### config.mk
export PLATFORM = asap7
export DESIGN_NAME = spike_rate_decoder_flat
export DESIGN_NICKNAME = d
export VERILOG_FILES = /design/src/rtl/neuro_pkg.sv /design/src/rtl/spike_rate_decoder_if.sv /design/src/rtl/spike_rate_decoder_timer.sv /design/src/rtl/spike_rate_decoder.sv /design/src/flat_wrapper.sv
export SDC_FILE = /design/constraint.sdc
export NUM_CORES = 1
export LEC_CHECK = 0
export ABC_CLOCK_PERIOD_IN_PS = 790
export BUFFER_PORTS_ARGS = -buffer_cell BUFx2_ASAP7_75t_R
export CELL_PAD_IN_SITES_DETAIL_PLACEMENT = 0
export CELL_PAD_IN_SITES_GLOBAL_PLACEMENT = 1
export CORE_UTILIZATION = 33
export CORNER = TC
export DETAILED_ROUTE_END_ITERATION = 6
export GPL_ROUTABILITY_DRIVEN = 1
export GPL_TIMING_DRIVEN = 0
export PLACE_DENSITY = 0.67
export SETUP_SLACK_MARGIN = 10.0
export SYNTH_ARGS = -nofsm -noshare
export SYNTH_HDL_FRONTEND = slang
export SYNTH_SLANG_ARGS = --single-unit
export TNS_END_PERCENT = 10
### constraint.sdc
# times in ps, capacitances in fF
create_clock -name clk -period 790 [get_ports clk]
set_input_delay 39.5 -clock clk [delete_from_list [all_inputs] [get_ports clk]]
set_output_delay 39.5 -clock clk [all_outputs]
set_load 3 [all_outputs]
### src/rtl/neuro_pkg.sv
// Shared types and helpers for the neuromorphic signal chain (neurons, synapses, decoders).
package neuro_pkg;

  typedef enum logic {
    IDLE  = 1'b0,
    COUNT = 1'b1
  } rate_dec_state_t;

  localparam int SAT_W = 32;

  // Increment by inc, clamping at maxv; callers zero-extend narrower counters to SAT_W.
  function automatic logic [SAT_W-1:0] sat_inc(input logic [SAT_W-1:0] a,
                                               input logic             inc,
                                               input logic [SAT_W-1:0] maxv);
    if (inc && (a < maxv)) begin
      sat_inc = a + SAT_W'(1);
    end else begin
      sat_inc = a;
    end
  endfunction

endpackage

### src/rtl/spike_rate_decoder_if.sv
// Valid/ready output channel carrying one window spike count and its saturation flag.
interface spike_rate_decoder_if #(
  parameter int CNT_W = 8
);

  logic [CNT_W-1:0] rate_out;
  logic             rate_sat;
  logic             rate_valid;
  logic             rate_ready;

  modport master (
    output rate_out,
    output rate_sat,
    output rate_valid,
    input  rate_ready
  );

  modport slave (
    input  rate_out,
    input  rate_sat,
    input  rate_valid,
    output rate_ready
  );

endinterface

### src/rtl/spike_rate_decoder_timer.sv
// Window timer: IDLE/COUNT state and the in-window cycle counter for the rate decoder.
module spike_window_timer
  import neuro_pkg::*;
#(
  parameter int WINDOW = 256
) (
  input  logic clk,
  input  logic reset,
  input  logic enable,
  output logic counting,
  output logic window_close
);

  localparam int              WIN_W = $clog2(WINDOW);
  localparam logic [WIN_W-1:0] LAST = WIN_W'(WINDOW - 1);

  rate_dec_state_t  state_q;
  logic [WIN_W-1:0] win_cnt_q;

  always_ff @(posedge clk) begin
    if (reset) begin
      state_q   <= IDLE;
      win_cnt_q <= '0;
    end else begin
      case (state_q)
        IDLE: begin
          win_cnt_q <= '0;
          if (enable) state_q <= COUNT;
        end
        COUNT: begin
          if (!enable) begin
            state_q   <= IDLE;
            win_cnt_q <= '0;
          end else if (win_cnt_q == LAST) begin
            win_cnt_q <= '0;
          end else begin
            win_cnt_q <= win_cnt_q + WIN_W'(1);
          end
        end
        default: begin
          state_q   <= IDLE;
          win_cnt_q <= '0;
        end
      endcase
    end
  end

  // A cycle where enable has just dropped is already part of the discarded window.
  assign counting     = (state_q == COUNT) && enable;
  assign window_close = counting && (win_cnt_q == LAST);

endmodule

### src/rtl/spike_rate_decoder.sv
// Counts spikes per fixed window, buffers each count on a valid/ready channel and tracks an EMA.
module spike_rate_decoder
  import neuro_pkg::*;
#(
  parameter int WINDOW    = 256,
  parameter int CNT_W     = 8,
  parameter int AVG_SHIFT = 2
) (
  input  logic                  clk,
  input  logic                  reset,
  input  logic                  enable,
  input  logic                  spike_in,
  spike_rate_decoder_if.master  rate_if,
  output logic [CNT_W-1:0]      avg_out,
  output logic                  overrun
);

  localparam logic [CNT_W-1:0] CNT_MAX = '1;
  localparam int               EW      = CNT_W + 1;

  logic counting;
  logic window_close;

  spike_window_timer #(
    .WINDOW(WINDOW)
  ) u_timer (
    .clk          (clk),
    .reset        (reset),
    .enable       (enable),
    .counting     (counting),
    .window_close (window_close)
  );

  logic [CNT_W-1:0]     spike_cnt_q, spike_cnt_d;
  logic                 sat_q, sat_d;
  logic [CNT_W-1:0]     inc_cnt;
  logic                 sample_sat;
  logic [CNT_W-1:0]     rate_q, rate_d;
  logic                 rate_sat_q, rate_sat_d;
  logic                 valid_q, valid_d;
  logic [CNT_W-1:0]     avg_q, avg_d;
  logic                 overrun_q, overrun_d;
  logic                 consume;
  logic                 load;
  logic signed [EW-1:0] err;
  logic signed [EW-1:0] err_shift;
  logic signed [EW-1:0] avg_next;

  always_comb begin
    inc_cnt    = CNT_W'(sat_inc(SAT_W'(spike_cnt_q), spike_in, SAT_W'(CNT_MAX)));
    sample_sat = sat_q | (spike_in && (spike_cnt_q == CNT_MAX));

    spike_cnt_d = inc_cnt;
    sat_d       = sample_sat;
    if (!counting || window_close) begin
      spike_cnt_d = '0;
      sat_d       = 1'b0;
    end

    // Consuming and loading in one cycle lets a new sample replace a full buffer.
    consume    = valid_q && rate_if.rate_ready;
    load       = window_close && (!valid_q || consume);
    rate_d     = rate_q;
    rate_sat_d = rate_sat_q;
    valid_d    = valid_q && !consume;
    if (load) begin
      rate_d     = inc_cnt;
      rate_sat_d = sample_sat;
      valid_d    = 1'b1;
    end
    overrun_d = overrun_q | (window_close && !load);

    // The result always lies between the old average and the sample; the clamp is a guard.
    err       = $signed({1'b0, inc_cnt}) - $signed({1'b0, avg_q});
    err_shift = err >>> AVG_SHIFT;
    avg_next  = $signed({1'b0, avg_q}) + err_shift;
    avg_d     = avg_q;
    if (window_close) begin
      if (avg_next < 0) begin
        avg_d = '0;
      end else if (avg_next > $signed({1'b0, CNT_MAX})) begin
        avg_d = CNT_MAX;
      end else begin
        avg_d = avg_next[CNT_W-1:0];
      end
    end
  end

  always_ff @(posedge clk) begin
    if (reset) begin
      spike_cnt_q <= '0;
      sat_q       <= 1'b0;
      rate_q      <= '0;
      rate_sat_q  <= 1'b0;
      valid_q     <= 1'b0;
      avg_q       <= '0;
      overrun_q   <= 1'b0;
    end else begin
      spike_cnt_q <= spike_cnt_d;
      sat_q       <= sat_d;
      rate_q      <= rate_d;
      rate_sat_q  <= rate_sat_d;
      valid_q     <= valid_d;
      avg_q       <= avg_d;
      overrun_q   <= overrun_d;
    end
  end

  assign rate_if.rate_out   = rate_q;
  assign rate_if.rate_sat   = rate_sat_q;
  assign rate_if.rate_valid = valid_q;
  assign avg_out            = avg_q;
  assign overrun            = overrun_q;

endmodule

### src/flat_wrapper.sv
// flat-port wrapper written by rule: the top's interface ports become plain ports
module spike_rate_decoder_flat import neuro_pkg::*;
#(
  parameter int WINDOW    = 256,
  parameter int CNT_W     = 8,
  parameter int AVG_SHIFT = 2
)
  (clk, reset, enable, spike_in, avg_out, overrun, rate_if_rate_out, rate_if_rate_sat, rate_if_rate_valid, rate_if_rate_ready);
  spike_rate_decoder_if #(.CNT_W(CNT_W)) rate_if_i ();
  input  logic clk;
  input  logic reset;
  input  logic enable;
  input  logic spike_in;
  output logic [CNT_W-1:0] avg_out;
  output logic overrun;
  output wire logic [$bits(rate_if_i.rate_out)-1:0] rate_if_rate_out;
  output wire logic [$bits(rate_if_i.rate_sat)-1:0] rate_if_rate_sat;
  output wire logic [$bits(rate_if_i.rate_valid)-1:0] rate_if_rate_valid;
  input wire logic [$bits(rate_if_i.rate_ready)-1:0] rate_if_rate_ready;
  assign rate_if_rate_out = rate_if_i.rate_out;
  assign rate_if_rate_sat = rate_if_i.rate_sat;
  assign rate_if_rate_valid = rate_if_i.rate_valid;
  assign rate_if_i.rate_ready = rate_if_rate_ready;
  spike_rate_decoder #(.WINDOW(WINDOW), .CNT_W(CNT_W), .AVG_SHIFT(AVG_SHIFT)) u_core (.clk(clk), .reset(reset), .enable(enable), .spike_in(spike_in), .rate_if(rate_if_i), .avg_out(avg_out), .overrun(overrun));
endmodule
### asap7_excerpts/config.mk
# Some lines of asap7/config.mk
# A value set with ?= is a default, which the design's own settings replace.
export DONT_USE_CELLS          = *x1p*_ASAP7* *xp*_ASAP7*
export DONT_USE_CELLS          += SDF* ICG*
export MIN_ROUTING_LAYER       ?= M2
export MIN_CLK_ROUTING_LAYER   ?= M4
export MAX_ROUTING_LAYER       ?= M7
### asap7_excerpts/tech.lef
# Some lines of asap7/lef/asap7_tech_1x_201209.lef
LAYER M1
  TYPE ROUTING ;
  DIRECTION VERTICAL ;
  PITCH 0.036 ;
  WIDTH 0.018 ;
END M1
LAYER M2
  TYPE ROUTING ;
  DIRECTION HORIZONTAL ;
  WIDTH 0.018 ;
  PITCH 0.045 0.036 ;
END M2
LAYER M3
  TYPE ROUTING ;
  DIRECTION VERTICAL ;
  PITCH 0.036 ;
  WIDTH 0.018 ;
END M3
LAYER M4
  TYPE ROUTING ;
  DIRECTION HORIZONTAL ;
  PITCH 0.048 ;
  WIDTH 0.024 ;
END M4
LAYER M5
  TYPE ROUTING ;
  DIRECTION VERTICAL ;
  PITCH 0.048 ;
  WIDTH 0.024 ;
END M5
LAYER M6
  TYPE ROUTING ;
  DIRECTION HORIZONTAL ;
  PITCH 0.064 ;
  WIDTH 0.032 ;
END M6
LAYER M7
  TYPE ROUTING ;
  DIRECTION VERTICAL ;
  PITCH 0.064 ;
  WIDTH 0.032 ;
  TYPE ROUTING ;
  DIRECTION VERTICAL ;
END M7
# Some lines of asap7/lef/asap7sc7p5t_28_R_1x_220121a.lef
SITE asap7sc7p5t
  CLASS CORE ;
  SIZE 0.054 BY 0.270 ;
END asap7sc7p5t
### asap7_excerpts/setRC.tcl
# Some lines of asap7/setRC.tcl
# Resistance in kohm and capacitance in fF, per um of wire. Final timing uses extracted values instead.
set_layer_rc -layer M2 -resistance 4.62311E-02 -capacitance 1.84542E-01
set_layer_rc -layer M3 -resistance 3.63251E-02 -capacitance 1.53955E-01
set_layer_rc -layer M4 -resistance 2.03083E-02 -capacitance 1.89434E-01
set_layer_rc -layer M5 -resistance 1.93005E-02 -capacitance 1.71593E-01
set_layer_rc -layer M6 -resistance 1.18619E-02 -capacitance 1.76146E-01
set_layer_rc -layer M7 -resistance 1.25311E-02 -capacitance 1.47030E-01
set_wire_rc -signal -resistance 3.23151E-02 -capacitance 1.73323E-01
set_wire_rc -clock -resistance 5.13971E-02 -capacitance 1.44549E-01
### asap7_excerpts/cells.lib
/* An excerpt, not the whole library; the values are those that the flow read. It holds, for a
   selection of cell families, the type with the most total area after synthesis of the first run.
   It also covers part of the worst setup path after synthesis of the first run. Delay tables are
   given for some arcs of that path. All files have the units and conditions of the first.
   Everything else is left out. */
/* asap7/lib/NLDM/asap7sc7p5t_INVBUF_RVT_TT_nldm_220122.lib.gz */
library (asap7sc7p5t_INVBUF_RVT_TT_nldm_211120) {
  delay_model : table_lookup;
  capacitive_load_unit (1,ff);
  leakage_power_unit : "1pW";
  time_unit : "1ps";
  voltage_unit : "1V";
  nom_temperature : 25;
  nom_voltage : 0.7;
  operating_conditions (PVT_0P7V_25C) {
    process : 1;
    temperature : 25;
    voltage : 0.7;
  }
  lu_table_template (delay_template_7x7_x1) {
    variable_1 : input_net_transition;
    variable_2 : total_output_net_capacitance;
  }
  cell (BUFx6f_ASAP7_75t_R) {
    area : 0.1458;
    pin (Y) {
      direction : output;
      function : "A";
      timing () {
        related_pin : "A";
        timing_sense : positive_unate;
        timing_type : combinational;
        cell_fall (delay_template_7x7_x1) {
          index_1 ("5, 10, 20, 40, 80, 160, 320");
          index_2 ("2.88, 5.76, 11.52, 23.04, 46.08, 92.16, 184.32");
          values ( \
            "15.8558, 18.1043, 21.8641, 28.5753, 41.4033, 66.7055, 117.228", \
            "17.6858, 19.9362, 23.7036, 30.4251, 43.2495, 68.5685, 119.083", \
            "21.2604, 23.4789, 27.2467, 33.9522, 46.7578, 72.028, 122.543", \
            "27.2737, 29.6023, 33.501, 40.2615, 53.0502, 78.4474, 128.971", \
            "35.5785, 38.1133, 42.1747, 49.1103, 61.9839, 87.2891, 137.748", \
            "46.8189, 49.6562, 54.0969, 61.3466, 74.2953, 99.6163, 150.213", \
            "62.2754, 65.5446, 70.569, 78.3292, 91.6669, 116.761, 167" \
          );
        }
      }
    }
    pin (A) {
      direction : input;
      capacitance : 1.20287;
      rise_capacitance : 1.20169;
      fall_capacitance : 1.20287;
    }
  }
}
/* asap7/lib/NLDM/asap7sc7p5t_OA_RVT_TT_nldm_211120.lib.gz */
library (asap7sc7p5t_OA_RVT_TT_nldm_211120) {
  lu_table_template (delay_template_7x7_x1) {
    variable_1 : input_net_transition;
    variable_2 : total_output_net_capacitance;
  }
  cell (OA211x2_ASAP7_75t_R) {
    area : 0.11664;
    leakage_power () {
      value : 158.446;
    }
    pin (Y) {
      direction : output;
      function : "(A1 * B * C) + (A2 * B * C)";
      timing () {
        related_pin : "A2";
        timing_sense : positive_unate;
        timing_type : combinational;
        cell_fall (delay_template_7x7_x1) {
          index_1 ("5, 10, 20, 40, 80, 160, 320");
          index_2 ("1.44, 2.88, 5.76, 11.52, 23.04, 46.08, 92.16");
          values ( \
            "31.5578, 35.5282, 41.8861, 52.5695, 72.0952, 109.872, 184.95", \
            "32.887, 36.8456, 43.1907, 53.945, 73.4635, 111.245, 186.321", \
            "35.7935, 39.7477, 46.1009, 56.8596, 76.3913, 114.163, 189.254", \
            "42.454, 46.3592, 52.7151, 63.1819, 82.8913, 120.75, 195.743", \
            "53.2941, 57.3994, 63.9327, 74.7721, 94.315, 132.015, 206.982", \
            "68.507, 72.948, 79.8174, 90.9587, 110.754, 148.618, 223.711", \
            "90.3945, 95.163, 102.684, 114.278, 134.36, 172.45, 247.637" \
          );
        }
      }
    }
    pin (A1) {
      direction : input;
      capacitance : 0.488092;
      rise_capacitance : 0.483123;
      fall_capacitance : 0.488092;
    }
    pin (A2) {
      direction : input;
      capacitance : 0.516908;
      rise_capacitance : 0.516651;
      fall_capacitance : 0.516908;
    }
    pin (B) {
      direction : input;
      capacitance : 0.393812;
      rise_capacitance : 0.393812;
      fall_capacitance : 0.387549;
    }
    pin (C) {
      direction : input;
      capacitance : 0.404454;
      rise_capacitance : 0.404454;
      fall_capacitance : 0.395856;
    }
  }
}
/* asap7/lib/NLDM/asap7sc7p5t_SEQ_RVT_TT_nldm_220123.lib */
library (asap7sc7p5t_SEQ_RVT_TT_nldm_220123) {
  cell (DFFHQNx1_ASAP7_75t_R) {
    area : 0.2916;
    leakage_power () {
      value : 229.737;
    }
    pin (QN) {
      direction : output;
      function : "IQN";
    }
    pin (CLK) {
      direction : input;
      capacitance : 0.474736;
      rise_capacitance : 0.474467;
      fall_capacitance : 0.474736;
    }
    pin (D) {
      direction : input;
      capacitance : 0.558822;
      rise_capacitance : 0.558822;
      fall_capacitance : 0.555706;
    }
    ff (IQN,IQNN) {
      clocked_on : "CLK";
      next_state : "!D";
    }
  }
}
/* asap7/lib/NLDM/asap7sc7p5t_SIMPLE_RVT_TT_nldm_211120.lib.gz */
library (asap7sc7p5t_SIMPLE_RVT_TT_nldm_211120) {
  lu_table_template (delay_template_7x7_x1) {
    variable_1 : input_net_transition;
    variable_2 : total_output_net_capacitance;
  }
  cell (AND3x1_ASAP7_75t_R) {
    area : 0.08748;
    leakage_power () {
      value : 100.76;
    }
    pin (Y) {
      direction : output;
      function : "(A * B * C)";
    }
    pin (A) {
      direction : input;
      capacitance : 0.589755;
      rise_capacitance : 0.589102;
      fall_capacitance : 0.589755;
    }
    pin (B) {
      direction : input;
      capacitance : 0.553015;
      rise_capacitance : 0.553015;
      fall_capacitance : 0.541101;
    }
    pin (C) {
      direction : input;
      capacitance : 0.55229;
      rise_capacitance : 0.55229;
      fall_capacitance : 0.539277;
    }
  }
  cell (NAND2x1_ASAP7_75t_R) {
    area : 0.08748;
    leakage_power () {
      value : 91.2355;
    }
    pin (Y) {
      direction : output;
      function : "(!A) + (!B)";
    }
    pin (A) {
      direction : input;
      capacitance : 0.990183;
      rise_capacitance : 0.990183;
      fall_capacitance : 0.953971;
    }
    pin (B) {
      direction : input;
      capacitance : 0.990331;
      rise_capacitance : 0.988843;
      fall_capacitance : 0.990331;
    }
  }
  cell (OR3x1_ASAP7_75t_R) {
    area : 0.08748;
    leakage_power () {
      value : 98.7865;
    }
    pin (Y) {
      direction : output;
      function : "(A) + (B) + (C)";
    }
    pin (A) {
      direction : input;
      capacitance : 0.591509;
      rise_capacitance : 0.591509;
      fall_capacitance : 0.589412;
    }
    pin (B) {
      direction : input;
      capacitance : 0.553062;
      rise_capacitance : 0.541743;
      fall_capacitance : 0.553062;
    }
    pin (C) {
      direction : input;
      capacitance : 0.553348;
      rise_capacitance : 0.540973;
      fall_capacitance : 0.553348;
    }
  }
  cell (OR5x1_ASAP7_75t_R) {
    area : 0.11664;
    pin (Y) {
      direction : output;
      function : "(A) + (B) + (C) + (D) + (E)";
      timing () {
        related_pin : "C";
        timing_sense : positive_unate;
        timing_type : combinational;
        cell_fall (delay_template_7x7_x1) {
          index_1 ("5, 10, 20, 40, 80, 160, 320");
          index_2 ("0.72, 1.44, 2.88, 5.76, 11.52, 23.04, 46.08");
          values ( \
            "43.0348, 47.5751, 54.8242, 66.6973, 87.219, 125.387, 200.241", \
            "44.1317, 48.6544, 55.9246, 67.7961, 88.3239, 126.508, 201.35", \
            "46.1618, 50.6988, 57.9767, 69.8347, 90.3825, 128.526, 203.373", \
            "50.0224, 54.5835, 61.8386, 73.7033, 94.2386, 132.428, 207.255", \
            "56.4011, 61.1034, 68.5777, 80.5696, 101.269, 139.418, 214.275", \
            "65.8652, 70.776, 78.4537, 90.8087, 111.851, 150.493, 225.353", \
            "80.3674, 85.7189, 93.9004, 106.673, 128.13, 166.921, 242.318" \
          );
        }
      }
    }
    pin (A) {
      direction : input;
      capacitance : 0.516661;
      rise_capacitance : 0.516661;
      fall_capacitance : 0.515297;
    }
    pin (B) {
      direction : input;
      capacitance : 0.469667;
      rise_capacitance : 0.458156;
      fall_capacitance : 0.469667;
    }
    pin (C) {
      direction : input;
      capacitance : 0.468006;
      rise_capacitance : 0.456165;
      fall_capacitance : 0.468006;
    }
    pin (D) {
      direction : input;
      capacitance : 0.468636;
      rise_capacitance : 0.457041;
      fall_capacitance : 0.468636;
    }
    pin (E) {
      direction : input;
      capacitance : 0.505944;
      rise_capacitance : 0.493509;
      fall_capacitance : 0.505944;
    }
  }
}
=== The excerpt's cells in the synthesized netlist of the first run ===
{| class="wikitable"
|+ Instances and area
! cell type !! count !! area of all instances (um^2)
|-
| DFFHQNx1 || 37 || 10.789
|-
| AND3x1 || 24 || 2.100
|-
| OA211x2 || 17 || 1.983
|-
| OR3x1 || 22 || 1.925
|-
| NAND2x1 || 20 || 1.750
|-
| BUFx6f || 3 || 0.437
|-
| OR5x1 || 1 || 0.117
|-
| types not in the excerpt (30) || 141 || 14.653
|-
| total || 265 || 33.753
|}

=== Slew, load and delay along the worst setup path after synthesis of the first run ===
No wires, ideal clock.

* Kind: flip-flop to flip-flop
* Clock arrival at the launching flip-flop: 0.0 ps

{| class="wikitable"
|+ Arcs
! cell type !! pins !! transitions !! slew at the input (ps) !! fanout !! load (fF) !! cell delay (ps) !! arrival at the output (ps)
|-
| DFFHQNx1 || CLK to QN || rise to fall || 0.0 || 1 || 1.20 || 47.2 || 47.2
|-
| BUFx6f || A to Y || fall to fall || 22.9 || 8 || 5.48 || 24.1 || 71.3
|-
| OR5x1 || C to Y || fall to fall || 11.2 || 4 || 2.70 || 55.2 || 126.6
|-
| AND3x2 || B to Y || fall to fall || 30.6 || 4 || 3.20 || 29.2 || 155.8
|-
| OR3x1 || B to Y || fall to fall || 15.0 || 2 || 1.34 || 32.9 || 188.6
|-
| OA211x2 || B to Y || fall to fall || 16.8 || 2 || 1.88 || 40.3 || 229.0
|-
| NOR2x1 || A to Y || fall to rise || 17.1 || 1 || 0.94 || 13.7 || 242.7
|-
| XNOR2x2 || B to Y || rise to fall || 18.3 || 1 || 2.00 || 39.2 || 281.9
|-
| FAx1 || B to CON || fall to rise || 13.9 || 1 || 0.62 || 22.4 || 304.3
|-
| INVx1 || A to Y || rise to fall || 35.3 || 2 || 3.12 || 24.0 || 328.3
|-
| FAx1 || B to CON || fall to rise || 28.1 || 1 || 0.62 || 26.9 || 355.2
|-
| INVx1 || A to Y || rise to fall || 39.4 || 2 || 2.10 || 20.8 || 376.0
|-
| MAJx2 || B to Y || fall to fall || 23.1 || 1 || 0.96 || 32.7 || 408.7
|-
| MAJx2 || C to Y || fall to fall || 10.8 || 2 || 1.79 || 29.8 || 438.5
|-
| MAJx2 || C to Y || fall to fall || 13.7 || 1 || 0.52 || 27.5 || 466.0
|-
| OA211x2 || A2 to Y || fall to fall || 9.5 || 1 || 0.88 || 31.2 || 497.3
|-
| AOI211x1 || B to Y || fall to rise || 13.7 || 1 || 0.56 || 14.2 || 511.4
|}

* Arrival: 511.4 ps
* Required time: 768.8 ps
* Slack: 257.4 ps

==> results by stage, run 1 <==
Status:
- The flow ran to the end, and the final reports show no timing, DRC or antenna violations.

Pwr:
- The power per cell area is 2570 nW/um^2.
- Across the VDD grid, the largest voltage drop is ~1.4 mV.
- The leakage power of the design is roughly 40 nW.

Layout:
- The number of antenna diodes in the final layout is 0.
- The post-layout instance count excluding filler cells is approximately 370.
- Leaving out fill and tap cells, the most frequent cells in the layout are BUFx2_ASAP7_75t_R, DFFHQNx1_ASAP7_75t_R, INVx1_ASAP7_75t_R, AND3x1_ASAP7_75t_R, OR3x1_ASAP7_75t_R.
- The number of nets in the final layout is between 300 and 400.
- In the final layout, the multi-input gates occupy around 21 sq um.
- The area growth from synthesis to layout is 14.7%.
- In the final layout, flip-flops and latches occupy 10.8 sq um.
- Counting the fill cells in the layout gives between 500 and 600.
- Leaving out fill and tap cells, the most frequent cell in the layout is BUFx2_ASAP7_75t_R.
- The layout cell share with drive strength beyond 1 is 0.383.

Worst setup path:
- The critical path contains buffers and inverters numbering 3 combined.
- The most used cell along the critical path is MAJx2_ASAP7_75t_R.
- The top fanout value on the critical path is 8.
- By startpoint and endpoint, the worst setup path is classified as flip-flop to flip-flop.
- The startpoint identified for the worst register-to-register timing path is u_core.spike_cnt_q[5].
- The critical path's top delay family is adder cells.
- In this run the register-to-register setup slack is approximately 230 ps.
- The count of cells along the worst register-to-register path is 16.
- The highest cell delay on the worst timing path is ~60 ps.
- The slowest stage of the critical path is the DFFHQNx1_ASAP7_75t_R cell.
- For the worst setup path, the data arrival time is around 600 ps.
- The worst register-to-register path ends at u_core.avg_out[7].
- For the worst setup path, the data required time is slightly above 800 ps.
- The critical path goes through BUFx6f, OR5x1, AND3x2, OR3x1, OA211x2, NOR2x1, XNOR2x2, FAx1, INVx1, FAx1, INVx1, MAJx2, MAJx2, MAJx2, OA211x2, AOI211x1.
- The worst setup path is launched from a flip-flop.
- The worst setup path is captured at a flip-flop.

STA:
- Setup total negative slack on the finished layout was measured at 0 ps.
- The clock period could shrink to 559 ps.
- Setup repair after global routing left no endpoint under its margin.
- Of the available clock period, the critical path in the final layout requires 0.707.
- Setup slack closes at ~230 ps.
- The normalized max-slew margin is 0.704.
- The final number of hold-violating endpoints came to 0.
- The final count of pins violating max slew is 0.
- The total of endpoints with negative setup slack in the final report is 0.
- For the pin with the worst max-slew slack, the measured transition is 94.7 ps.
- For the final database, setup skew stands at 6.72 ps.
- Static timing analysis puts the maximum clock frequency at 1.79 GHz.

Clocking:
- The number of CTS-inserted buffers is 5.
- Clock tree synthesis found a total of 37 sinks.
- The clock reaches the later pin of the worst-skew pair after 56 ps.
- The clock-pin slew on the worst setup and hold paths is 42 ps.
- The largest buffer count on any clock path is 2.
- The clock tree root buffer cell is BUFx2_ASAP7_75t_R.
- The H-tree generated during clock tree synthesis spans 2 levels.
- TritonCTS built the clock tree.
- The number of setup buffers added after CTS is 0.

Job:
- Across the run, the number of max-cap violations was 0.

Yosys:
- After synthesis the cells add up to 33.8 sq um.
- The register bit count reported by yosys is 37.
- The number of nets in the synthesized netlist is about 270.
- The sequential-to-total area share from yosys stat is 0.320.
- The average cell area after synthesis is between 0.1 and 0.15 sq um.
- For this run, the number of Yosys warnings is 1.
- In the synthesized netlist the async set-or-reset flop fraction comes to 0.
- The most instantiated flip-flop cell in the synthesis netlist is DFFHQNx1_ASAP7_75t_R.
- The cell count after synthesis is roughly 270.
- The netlist uses 37 different library cells.

Detailed routing:
- The wire length after detailed routing is roughly 600 um.
- In the routed design, unresolved DRC markers number 0.
- After the first detailed-routing iteration, the DRC count stood at 35.
- The final routed wire length divided by cell count is between 1.5 and 2 um.
- The detailed router placed ~2400 vias in this run.
- The post-route antenna net violation count is 0.
- The detailed-routing wirelength on M2 is between 200 and 300 um.
- The M4 layer wire length in the routed design is between 20 and 30 um.
- Summed over all nets, wire length on M3 after detailed routing comes to just over 300 um.
- The highest metal layer with signal wires is M5.
- In the routed layout, each cell is associated on average with a via count of between 6 and 7.
- The detailed-router iteration count before antenna repair is 3.

GRT:
- Entering global routing, the biggest net connects 14 pins.
- The aggregate global-route resource usage is 0.0517.
- The leftover overflow at the end of global routing is 0.
- The wire length of the first global-routing pass is 992 um.
- The number of global-route vias before repair is 2192.

Floorplan:
- The die outline height is ~12 um.
- For this configuration, the core starts out at a cell density of 0.336.
- During I/O placement, the number of pins put on the boundary was 24.
- The die width is 12.1 um.
- The floorplan step defined a die boundary enclosing between 100 and 150 sq um.
- In this run the standard cell core region covers between 100 and 150 sq um.
- The number of placement rows is 37.

Placement:
- The sum of net half-perimeters after detailed placement is roughly 470 um.
- Before CTS, the worst setup slack after placement is 237 ps.
- The global placement routability congestion is ~0.51.
- The cell count after placement is between 300 and 400.
- Buffers placed on the I/O ports in this run total 23.

Hold path:
- The cell depth of the worst min-delay path is 3.
- The type of the tightest min-delay check is primary input to flip-flop.
- The capture endpoint of the worst hold path is u_core.overrun.
- The worst min-delay path startpoint is rate_if_rate_ready.
[cells by family after synthesis]
| family | share of synthesized area |
|---|---|
| xor+xnor | 0.0622 |
| simple gates | 0.304 |
| buf+inv | 0.0700 |
| flops | 0.320 |
| fa+ha+maj | 0.0397 |
| compound gates | 0.205 |
[worst min-delay path, stage by stage]
cell,delay (ps)
BUFx2_ASAP7_75t_R,17
OR3x1_ASAP7_75t_R,17
AOI21x1_ASAP7_75t_R,9
[sequential cells by signal (all words and copies together), names as in the netlist]
| name | flops |
|---|---|
| u_core.avg_out | 8 |
| u_core.overrun | 1 |
| u_core.rate_if.rate_out | 8 |
| u_core.rate_if.rate_sat | 1 |
| u_core.rate_if.rate_valid | 1 |
| u_core.sat_q | 1 |
| u_core.spike_cnt_q | 8 |
| u_core.u_timer.state_q | 1 |
| u_core.u_timer.win_cnt_q | 8 |
[through the flow]
step           cell area, sq um  hold WS [ps]   util  power, mW
2_1_floorplan              33.8          34.2      -     0.0593
3_3_place_gp               37.6          53.4  0.375     0.0603
3_5_place_dp               37.6          53.5  0.375     0.0603
4_1_cts                    38.7          5.33  0.386      0.101
5_1_grt                    38.7          4.73  0.386      0.102
6_report                   38.7          6.73  0.386     0.0995
[synth_stat cells, types with 2 or more instances]
master / number / area (sq um)
AND2x2_ASAP7_75t_R: 5 / 0.437
AND3x1_ASAP7_75t_R: 24 / 2.10
AND3x2_ASAP7_75t_R: 2 / 0.204
AND4x1_ASAP7_75t_R: 2 / 0.204
AND4x2_ASAP7_75t_R: 2 / 0.233
AO21x1_ASAP7_75t_R: 4 / 0.350
AOI21x1_ASAP7_75t_R: 3 / 0.350
AOI221x1_ASAP7_75t_R: 2 / 0.408
BUFx2_ASAP7_75t_R: 9 / 0.656
BUFx6f_ASAP7_75t_R: 3 / 0.437
DFFHQNx1_ASAP7_75t_R: 37 / 10.8
FAx1_ASAP7_75t_R: 2 / 0.408
INVx1_ASAP7_75t_R: 29 / 1.27
MAJx2_ASAP7_75t_R: 6 / 0.787
NAND2x1_ASAP7_75t_R: 20 / 1.75
NOR2x1_ASAP7_75t_R: 13 / 1.14
NOR3x1_ASAP7_75t_R: 5 / 0.802
OA211x2_ASAP7_75t_R: 17 / 1.98
OA21x2_ASAP7_75t_R: 8 / 0.816
OA31x2_ASAP7_75t_R: 2 / 0.437
OAI21x1_ASAP7_75t_R: 13 / 1.52
OR2x2_ASAP7_75t_R: 11 / 0.962
OR3x1_ASAP7_75t_R: 22 / 1.92
XNOR2x2_ASAP7_75t_R: 10 / 1.60
XOR2x2_ASAP7_75t_R: 2 / 0.321
[layout make-up]
type | count | area share
tap | 74 | 0.0557
clock buffer | 6 | 0.0207
sequential | 37 | 0.279
multi-input combinational | 187 | 0.532
buffer | 12 | 0.0282
clock inverter | 2 | 0.00452
timing repair buffer | 25 | 0.0471
inverter | 29 | 0.0328
[per-layer routing]
layer  vias up  global-route usage
M2        1283               0.111
M6           0                   0
M3          76               0.108
M4          20              0.0176
M5           0              0.0137
M7           -                   0
M1         973                   -
[what timing repair did]
action / 4_1_cts / 5_1_grt
gates resized for setup: 0 / 0
endpoints found under the setup margin: 0 / 0
hold buffers: 2 / 0
hold endpoints to repair: 4 / 0
[worst max-delay path by stage]
| stage | slack (ps) | end | depth (start not counted) | from |
|---|---|---|---|---|
| finish | 231 | u_core.avg_out[7] | 16 | u_core.spike_cnt_q[5] |
| global route | 211 | u_core.avg_out[7] | 15 | u_core.spike_cnt_q[4] |
| CTS | 228 | u_core.avg_out[7] | 15 | u_core.spike_cnt_q[4] |
| detailed placement | 237 | u_core.avg_out[7] | 16 | u_core.spike_cnt_q[5] |
| global placement | 235 | u_core.avg_out[7] | 15 | u_core.spike_cnt_q[4] |
| floorplan | 257 | u_core.avg_out[7] | 16 | u_core.spike_cnt_q[5] |
[power breakdown]
| part | internal (mW) | leakage (nW) | switching, mW |
|---|---|---|---|
| clock network | 0.0203 | 1.26 | 0.0213 |
| registers | 0.0550 | 8.10 | 0.000122 |
| logic | 0.00103 | 30.2 | 0.00168 |
(Power assumes the default switching activity.)
==> inputs of run 2 (changes only) <==
--- a/config.mk
+++ b/config.mk
@@ -5,7 +5,8 @@
 export SDC_FILE = /design/constraint.sdc
 export NUM_CORES = 1
 export LEC_CHECK = 0
-export ABC_CLOCK_PERIOD_IN_PS = 790
+export ABC_AREA = 1
+export ABC_CLOCK_PERIOD_IN_PS = 510
 export BUFFER_PORTS_ARGS = -buffer_cell BUFx2_ASAP7_75t_R
 export CELL_PAD_IN_SITES_DETAIL_PLACEMENT = 0
 export CELL_PAD_IN_SITES_GLOBAL_PLACEMENT = 1
@@ -14,7 +15,7 @@
 export DETAILED_ROUTE_END_ITERATION = 6
 export GPL_ROUTABILITY_DRIVEN = 1
 export GPL_TIMING_DRIVEN = 0
-export PLACE_DENSITY = 0.67
+export PLACE_DENSITY = 0.7
 export SETUP_SLACK_MARGIN = 10.0
 export SYNTH_ARGS = -nofsm -noshare
 export SYNTH_HDL_FRONTEND = slang
==> constraint.sdc (replaced) <==
# times in ps, capacitances in fF
create_clock -name clk -period 510 [get_ports clk]
set_input_delay 25.5 -clock clk [delete_from_list [all_inputs] [get_ports clk]]
set_output_delay 25.5 -clock clk [all_outputs]
set_load 3 [all_outputs]
==> run 2 against run 1 <==
Net effect: combinational power grew to 4.4 times the previous value; wire length up 31%; flip-flop and latch count unchanged; sequential share of layout area is 5.9 points lower; power is 60% higher; critical path depth up 2; register-to-register slack worse by 200 ps; global-route usage up 0.51 points.
==> results by stage, run 2 <==
Status:
- The run finished with clean final reports.

STA:
- The normalized max-slew margin is 0.717.
- In the finished design, the share of the clock period the worst path needs comes to 0.942.
- For the finished layout, the period the worst path requires is about 480 ps.
- The tightest hold margin is about 3.5 ps.
- The setup slack after layout is around 30 ps.
- The final count of pins violating max slew came to 0.
- Setup repair after global routing could not meet its margin everywhere.
- For the pin with the worst max-slew slack, the measured transition is 90.5 ps.
- The achievable frequency is approximately 2.1 GHz.
- The total of endpoints with negative setup slack in the final report is 0.
- In the final timing run, aggregate negative setup slack is 0 ps.
- The post-route clock skew is 3.74 ps.
- The final number of hold-violating endpoints is 0.

Layout:
- After the flow finishes, the layout carries non-filler instances totaling between 500 and 600.
- The repair_antennas step left the layout with diodes totalling 0.
- Measured on the finished design, the core utilization comes to 0.397.
- The number of nets in the final layout is 425.
- The filler cell count is about 630.
- The area growth from synthesis to final layout is 18.5%.
- The area of all placed cells without fillers is 49.1 sq um.
- Of the cells placed in the final design, the portion with a size suffix greater than 1 is 0.322.
- The library cells used most frequently in the layout, excluding fill and tap cells, are INVx1_ASAP7_75t_R, AOI21x1_ASAP7_75t_R, DFFHQNx1_ASAP7_75t_R, NAND2x1_ASAP7_75t_R.
- Leaving out fill and tap cells, the most frequent cell in the layout is INVx1_ASAP7_75t_R.

GRT:
- The number of global-route vias before repair is 2826.
- The first global-routing pass estimated around 1300 um of wire.
- The maximum number of pins on one net before global-route repair is 14.
- The aggregate global-route resource usage is 0.0568.
- Summed over all layers, the global routing overflow is 0.

Yosys:
- The proportion of netlist area held by the largest area contributor is 0.260.
- By instance count, the leading cell after synthesis is INVx1_ASAP7_75t_R.
- Dividing the synthesized area by the synthesized cell count gives around 0.12 sq um.
- The register bit count reported by yosys is 37.
- The cell area after synthesis is roughly 41 sq um.
- The share of synthesized flip-flops with an asynchronous set or reset is 0.
- For this run, the register share of the synthesized area comes to 0.260.
- Counting every instance in the synthesized netlist gives 360.
- For this run, the number of Yosys warnings is 1.
- Sorting the synthesized cells by area gives the leading types as DFFHQNx1_ASAP7_75t_R, AOI21x1_ASAP7_75t_R, OAI21x1_ASAP7_75t_R.
- The number of distinct standard cells referenced by the synthesized netlist is 25.
- The synthesized netlist net count is 367.
- The dominant cell type by area after synthesis is DFFHQNx1_ASAP7_75t_R.
- The most instantiated flip-flop cell in the synthesis netlist is DFFHQNx1_ASAP7_75t_R.
- Counting instances in the post-synthesis netlist gives the leading cell types as INVx1_ASAP7_75t_R, AOI21x1_ASAP7_75t_R, DFFHQNx1_ASAP7_75t_R.

Detailed routing:
- The detailed router's first-iteration violation count is 43.
- Dividing the detail-routed via count by the number of cells gives 5.91.
- Wires add up to approximately 800 um.
- The final routed wire length divided by cell count is 1.58 um.
- The detailed-router iteration count before antenna repair is 2.
- The via count is a little under 3000.
- The remaining design rule violation count is 0.
- The post-route antenna net violation count is 0.

Floorplan:
- The floorplan step set the die width to around 13 um.
- The initial standard-cell utilization of the core is 0.335.
- The die outline height is approximately 13 um.
- The core box area is roughly 120 sq um.
- For this design the top-level I/O count stands at 24.
- The floorplan step defined a die boundary enclosing 174 sq um.
- The number of placement rows is 41.

Clocking:
- The number of H-tree levels is 2.
- The clock net sink count is 37.
- The largest buffer count on any clock path is 2.
- The clock-pin slew on the worst setup and hold paths is between 20 and 30 ps.
- Clock latency on the worst-skew pair, taken at its later pin, is roughly 57 ps.
- The TritonCTS clock tree is done.
- The tree is rooted in a BUFx4_ASAP7_75t_R.
- TritonCTS created 5 clock buffers.

Hold path:
- The startpoint identified for the worst hold timing path is reset.
- The type of the tightest min-delay check is primary input to flip-flop.

Worst setup path:
- The highest cell delay on the worst timing path is roughly 63 ps.
- The startpoint class of the critical path is a flip-flop.
- The worst setup path is captured at a flip-flop.
- The top fanout value on the critical path is 5.
- The startpoint-to-endpoint class of the critical path is flip-flop to flip-flop.
- The launching point of the worst reg2reg path is u_core.spike_cnt_q[2].
- In this run the worst setup path begins at u_core.spike_cnt_q[2].
- The arrival time reported for the critical path endpoint is roughly 520 ps.
- The slowest stage of the critical path belongs to the cell DFFHQNx1_ASAP7_75t_R.
- The worst path buffer plus inverter count is 3.
- On the critical path the largest part of the delay comes from simple AND/OR/NAND/NOR gates.
- The data required time at the worst endpoint is around 550 ps.
- The signal on the critical path passes through NOR2x1, NAND2x2, OAI21x1, OAI21x1, BUFx3, XOR2x1, NAND2x1, AOI21x1, XOR2x2, FAx1, INVx1, FAx1, INVx1, AOI21x1, NAND2x1, NAND2x1, XOR2x1, AOI21x1.

Placement:
- The count of buffers from port buffering is 23.
- The congestion estimate from routability-driven global placement came to roughly 0.53.
- Once placement completed, the tool counted placed cells totaling 465.
- The worst slack after detailed placement is -42.8 ps.
- The placement-stage cell area is 45.6 sq um.
- The wire-length estimate of the detail-placed layout is 631 um.

Pwr:
- Power spread over the standard cell area amounts to 3250 nW/um^2.
- Overall power consumption after layout is estimated at between 0.15 and 0.2 mW.
- The peak supply drop is 1.08 mV.
- In this run the static leakage power is a little over 50 nW.

Job:
- The total of max-cap violations is 0.
-- run 2: area by class of cell --
| cell class | count | area, sq um | share of cell area |
|---|---|---|---|
| Buffer | 6 | 0.510 | 0.0104 |
| Clock buffer | 6 | 0.714 | 0.0145 |
| Clock inverter | 2 | 0.394 | 0.00802 |
| Inverter | 75 | 3.40 | 0.0692 |
| Multi-Input combinational cell | 242 | 26.8 | 0.546 |
| Sequential cell | 37 | 10.8 | 0.220 |
| Tap cell | 82 | 2.39 | 0.0487 |
| Timing Repair Buffer | 51 | 4.10 | 0.0834 |
-- run 2: path summary, 6_finish.rpt --
kind | slack, ps | cells after the start | end
max reg2reg | 30 | 18 | u_core.avg_out[5]
min reg2reg | 53 | 1 | u_core.rate_if.rate_out[3]
max | 30 | 18 | u_core.avg_out[5]
min | 3 | 3 | u_core.rate_if.rate_out[0]
-- run 2: worst register-to-register path, stage delays in order, from the launching register on --
cell	delay, ps
DFFHQNx1_ASAP7_75t_R	63
NOR2x1_ASAP7_75t_R	26
NAND2x2_ASAP7_75t_R	21
OAI21x1_ASAP7_75t_R	32
OAI21x1_ASAP7_75t_R	23
BUFx3_ASAP7_75t_R	26
XOR2x1_ASAP7_75t_R	25
NAND2x1_ASAP7_75t_R	18
AOI21x1_ASAP7_75t_R	14
XOR2x2_ASAP7_75t_R	38
FAx1_ASAP7_75t_R	23
INVx1_ASAP7_75t_R	24
FAx1_ASAP7_75t_R	27
INVx1_ASAP7_75t_R	19
AOI21x1_ASAP7_75t_R	13
NAND2x1_ASAP7_75t_R	20
NAND2x1_ASAP7_75t_R	16
XOR2x1_ASAP7_75t_R	27
AOI21x1_ASAP7_75t_R	14
-- run 2: timing repair --
item,4_1_cts,5_1_grt
pin swaps,5,14
hold buffers,1,1
endpoints found under the setup margin,5,3
endpoints found under the hold margin,1,1
setup buffers,16,10
gates resized for setup,1,0
-- run 2: power by group --
part	switching, mW	leakage, nW	internal, mW
combinational	0.00696	41.4	0.00488
clock	0.0337	1.12	0.0283
sequential	0.000180	8.15	0.0855
-- run 2: cells by family after synthesis --
family	share of synthesized area
DFF	0.260
xor gates and xnor gates	0.0471
and+or+nand+nor	0.278
AOI/OAI and AO/OA	0.304
adders and majority gates	0.0162
buffers and inverters	0.0943
-- run 2: per-layer routing --
layer / vias to the layer above / GRT usage / wire [um]
M7: - / 0 / 0
M4: 12 / 0.0154 / 40
M5: 0 / 0.00984 / 12
M2: 1605 / 0.132 / 351
M3: 93 / 0.117 / 386
M1: 1249 / - / -
M6: 0 / 0 / 0
==> inputs of run 3 (changes only) <==
--- a/config.mk
+++ b/config.mk
@@ -15,9 +15,11 @@
 export DETAILED_ROUTE_END_ITERATION = 6
 export GPL_ROUTABILITY_DRIVEN = 1
 export GPL_TIMING_DRIVEN = 0
-export PLACE_DENSITY = 0.7
+export PLACE_DENSITY = 0.69
 export SETUP_SLACK_MARGIN = 10.0
 export SYNTH_ARGS = -nofsm -noshare
 export SYNTH_HDL_FRONTEND = slang
+export SYNTH_HIERARCHICAL = 1
+export SYNTH_MINIMUM_KEEP_SIZE = 0
 export SYNTH_SLANG_ARGS = --single-unit
 export TNS_END_PERCENT = 10
==> run 3 against run 2 <==
Net effect: fmax increased by 0.71%; setup slack better by 3.4 ps; die area fell by 5.3%; clock skew shrank 0.054 ps; cell count down 9.8%; synthesized cell count down 9.2%; worst hold slack better by 4.2 ps; area after synthesis is 6.2% lower; via count decreased by 13%; critical path type unchanged; critical endpoint is now u_core/avg_out[6]; largest power group unchanged.
==> results by stage, run 3 <==
GRT:
- The number of global-route vias before repair is ~2500.
- The leftover overflow at the end of global routing is 0.
- Entering global routing, the biggest net connects 13 pins.
- The wire length of the first global-routing pass is approximately 1100 um.
- The aggregate global-route resource usage is 0.0521.

Layout:
- The layout cell share with drive strength beyond 1 is 0.265.
- The multi-input logic area is 25.3 sq um.
- The area growth from synthesis to final layout is 15.8%.
- The area occupied by registers is 10.8 sq um.
- 0 antenna diodes ended up in the layout.
- The area of all placed cells without fillers is 45.0 sq um.
- The top cell types in the final layout, fill and taps aside, are INVx1_ASAP7_75t_R, NOR2x1_ASAP7_75t_R, NAND2x1_ASAP7_75t_R, DFFHQNx1_ASAP7_75t_R, OAI21x1_ASAP7_75t_R.
- Once layout is complete, the utilization of the core stands at 0.396.
- At the end of the flow, the number of nets in the layout was 380.
- The most common library cell in the layout ignoring fill and taps is INVx1_ASAP7_75t_R.
- Counting the fill cells in the layout gives roughly 600.

Placement:
- The count of buffers from port buffering is 23.
- Routability-driven placement finished with a final weighted congestion of roughly 0.53.
- Once placement finished, the instance area stood at approximately 43 sq um.
- Detailed placement ended at an HPWL of around 560 um.

Yosys:
- The most instantiated flip-flop cell in the synthesis netlist is DFFHQNx1_ASAP7_75t_R.
- Ranked by instance count, the synthesized netlist is headed by INVx1_ASAP7_75t_R, NOR2x1_ASAP7_75t_R, DFFHQNx1_ASAP7_75t_R.
- The share of synthesized area in the top cell type comes to 0.278.
- The leading cell type by number of instances after synthesis is INVx1_ASAP7_75t_R.
- In this run the mean area of a mapped cell was roughly 0.12 sq um.
- The register bit count reported by yosys is 37.
- The share of the Yosys chip area taken by registers is 0.278.
- Yosys attributes the largest share of cell area to DFFHQNx1_ASAP7_75t_R, NOR2x1_ASAP7_75t_R, OAI21x1_ASAP7_75t_R.
- The synthesized netlist net count is approximately 330.
- The number of distinct standard cells referenced by the synthesized netlist is 29.
- The share of synthesized flip-flops with an asynchronous set or reset is 0.
- Of all cell types, the one taking the most synthesized area is DFFHQNx1_ASAP7_75t_R.
- The cell area that synthesis handed to floorplanning was between 30 and 40 sq um.
- For this run, the number of Yosys warnings is 34.
- The cell count after synthesis is roughly 330.

Detailed routing:
- The post-route antenna net violation count is 0.
- After the first detailed-routing iteration, the DRC count stood at 37.
- After detailed routing, the number of vias per cell comes to ~5.7.
- The via count is roughly 2600.
- The first TritonRoute pass finished after 3 iterations.
- After detailed routing, the number of remaining DRC violations is 0.
- The wire length after detailed routing is about 660 um.
- After detailed routing, the average wire length per cell comes to 1.45 um.

STA:
- The final number of hold-violating endpoints came to 0.
- The final count of pins violating max slew is 0.
- Setup violations remaining at the end of the flow were counted as 0.
- The ratio of final minimum period to clock period is 0.935.
- Setup repair after global routing left no endpoint under its margin.
- Measured against its own limit, the worst slew margin works out to 0.680.
- The tightest hold margin is 7.70 ps.
- The post-layout minimum cycle time is roughly 480 ps.
- The clock arrives with between 3 and 4 ps of skew.
- At the pin with the least slew margin, the transition time is between 100 and 150 ps.
- Static timing analysis puts the maximum clock frequency at 2.10 GHz.

Clocking:
- The root buffer cell chosen for the clock tree is BUFx4_ASAP7_75t_R.
- After clock tree synthesis, the clock-pin slew on the worst setup and hold paths is about 25 ps.
- The number of CTS-inserted buffers is 5.
- The largest buffer count on any clock path is 2.
- The TritonCTS clock tree is done.
- Clock tree synthesis found a total of 37 sinks.
- The clock insertion delay at the later pin of the skew report is about 57 ps.
- The number of H-tree levels is 2.

Worst setup path:
- The worst-path cell with the longest stage delay is DFFHQNx2_ASAP7_75t_R.
- Data on the critical path is required at its endpoint by roughly 560 ps.
- In this run the critical register-to-register path is captured at u_core/avg_out[6].
- The critical path's top delay family is simple AND/OR/NAND/NOR gates.
- The critical path runs through a total of 18 cells.
- The startpoint class of the critical path is a flip-flop.
- The launching instance or port of the critical path is u_core/spike_cnt_q[5].
- The highest cell delay on the worst timing path is a little under 70 ps.
- The count of cells along the worst register-to-register path is 18.
- The minimum setup slack among reg-to-reg paths is 33 ps.
- The worst path buffer plus inverter count is 2.
- The worst setup path is captured at a flip-flop.
- The arrival time reported for the critical path endpoint is approximately 520 ps.
- Traced cell by cell, the critical path runs through NOR2x2, NAND2x1, OAI21x1, BUFx6f, NAND2x1, NAND3x1, NAND2x1, XOR2x2, NAND2x1, FAx1, INVx1, NAND2x1, OAI21x1, OAI21x1, NAND2x1, AOI21x1, AOI21x1, AOI21x1.
- In this run the worst path has a maximum fanout of 4.
- The critical path ends at u_core/avg_out[6].
- In this run the critical register-to-register path is launched from u_core/spike_cnt_q[5].
- The startpoint-to-endpoint class of the critical path is flip-flop to flip-flop.
- The most used cell along the critical path is NAND2x1_ASAP7_75t_R.

Job:
- Max-cap violations in this run came to 0.

Hold path:
- The tightest min-delay check is of the primary input to flip-flop type.

Floorplan:
- The initial standard-cell utilization of the core is 0.342.
- The number of ports placed on the die boundary is 24.
- The region available for standard cell placement spans around 110 sq um.
- The area enclosed by the die boundary is around 170 sq um.
- The die outline height is 12.9 um.
- The floorplan has 39 rows.
- The die is approximately 13 um wide.

Pwr:
- The leakage power of the design is about 42 nW.
- The internal power of the cells is between 0.1 and 0.15 mW.
- The share of power burned in the clock network is 0.360.
- The power spent charging and discharging nets is around 0.041 mW.
- The total chip power is between 0.15 and 0.2 mW.
- The power per cell area is between 3000 and 4000 nW/um^2.
- The fraction of power consumed by sequential logic is 0.563.
- Across the VDD grid, the largest voltage drop is 1.33 mV.
- The switching part of the total power is 0.267.
- Of the total power, combinational logic draws 0.077.

Status:
- The flow ran to the end, and the final reports show no timing, DRC or antenna violations.
## run 3: cell types whose count changed after synthesis, moves of 3 or more
| cell | previous run | this run |
|---|---|---|
| AOI21x1_ASAP7_75t_R | 40 | 29 |
| NOR2x1_ASAP7_75t_R | 32 | 53 |
| NAND2x2_ASAP7_75t_R | 6 | 3 |
| INVx2_ASAP7_75t_R | 8 | 4 |
| BUFx2_ASAP7_75t_R | 5 | 2 |
| OA21x2_ASAP7_75t_R | 24 | 7 |
| INVx1_ASAP7_75t_R | 67 | 54 |
| NOR3x1_ASAP7_75t_R | 1 | 5 |
| AO22x1_ASAP7_75t_R | 0 | 3 |
| XNOR2x2_ASAP7_75t_R | 0 | 4 |
| AND3x1_ASAP7_75t_R | 16 | 2 |
## run 3: cells by family (layout without fill, tap and decap cells)
logic type / Yosys count / count (layout) / synth area share
AND/OR/NAND/NOR: 124 / 124 / 0.323
AO/OA/AOI/OAI: 91 / 91 / 0.266
buffers and inverters: 61 / 108 / 0.0724
flip-flops: 37 / 37 / 0.278
XOR/XNOR: 12 / 12 / 0.0495
adder cells (fa/ha/maj): 2 / 2 / 0.0105
## run 3: repair_timing
| item | 4_1_cts | 5_1_grt |
|---|---|---|
| hold buffers | 4 | 0 |
| pin swaps | 2 | 6 |
| hold endpoints to repair | 3 | 0 |
| setup buffers | 6 | 6 |
| resized for setup | 2 | 0 |
| setup endpoints to repair | 3 | 3 |
## run 3: worst min-delay path by stage
stage,from,to,slack [ps],cells after the start
6_report,enable,u_core/u_timer/state_q,8,4
2_1_floorplan,reset,u_core/u_timer/state_q,23,1
3_5_place_dp,reset,u_core/u_timer/state_q,46,2
4_1_cts,enable,u_core/u_timer/state_q,7,4
5_1_grt,enable,u_core/u_timer/state_q,8,4
3_3_place_gp,reset,u_core/u_timer/state_q,46,2
## run 3: area by class of cell
class / count / area share
sequential: 37 / 0.240
clock inverter: 2 / 0.00389
buffer: 2 / 0.00324
multi-input combinational: 229 / 0.561
tap: 78 / 0.0506
inverter: 59 / 0.0593
clock buffer: 6 / 0.0130
timing repair buffer: 39 / 0.0684
## run 3: worst min-delay path: cells and delay by family
family                 cells  cell delay, ps
buffers and inverters      3              45
and+or+nand+nor            1              10
## run 3: through the flow
| step | setup TNS [ps] | instances | worst slack [ps] |
|---|---|---|---|
| 4_1_cts | 0 | 446 | 16.9 |
| 2_1_floorplan | 0 | 327 | 29.4 |
| 6_report | 0 | 452 | 33.1 |
| 3_3_place_gp | -6.46 | 428 | -6.46 |
| 5_1_grt | 0 | 452 | 10.3 |
| 3_5_place_dp | -9.60 | 428 | -7.93 |
## run 3: routing by layer
| metal | GRT usage | routed length [um] | vias to the layer above |
|---|---|---|---|
| M7 | 0 | 0 | - |
| M5 | 0.0132 | 15 | 0 |
| M2 | 0.117 | 288 | 1384 |
| M6 | 0 | 0 | 0 |
| M3 | 0.107 | 325 | 56 |
| M4 | 0.0159 | 26 | 20 |
| M1 | - | - | 1123 |
## run 3: power by group through the flow
stage	clock network [mW]	registers [mW]	logic [mW]
6_report	0.0548	0.0858	0.0118
4_1_cts	0.0556	0.0858	0.0112
3_5_place_dp	0	0.0896	0.0104
2_1_floorplan	0	0.0896	0.00855
5_1_grt	0.0584	0.0858	0.0124
3_3_place_gp	0	0.0896	0.0103
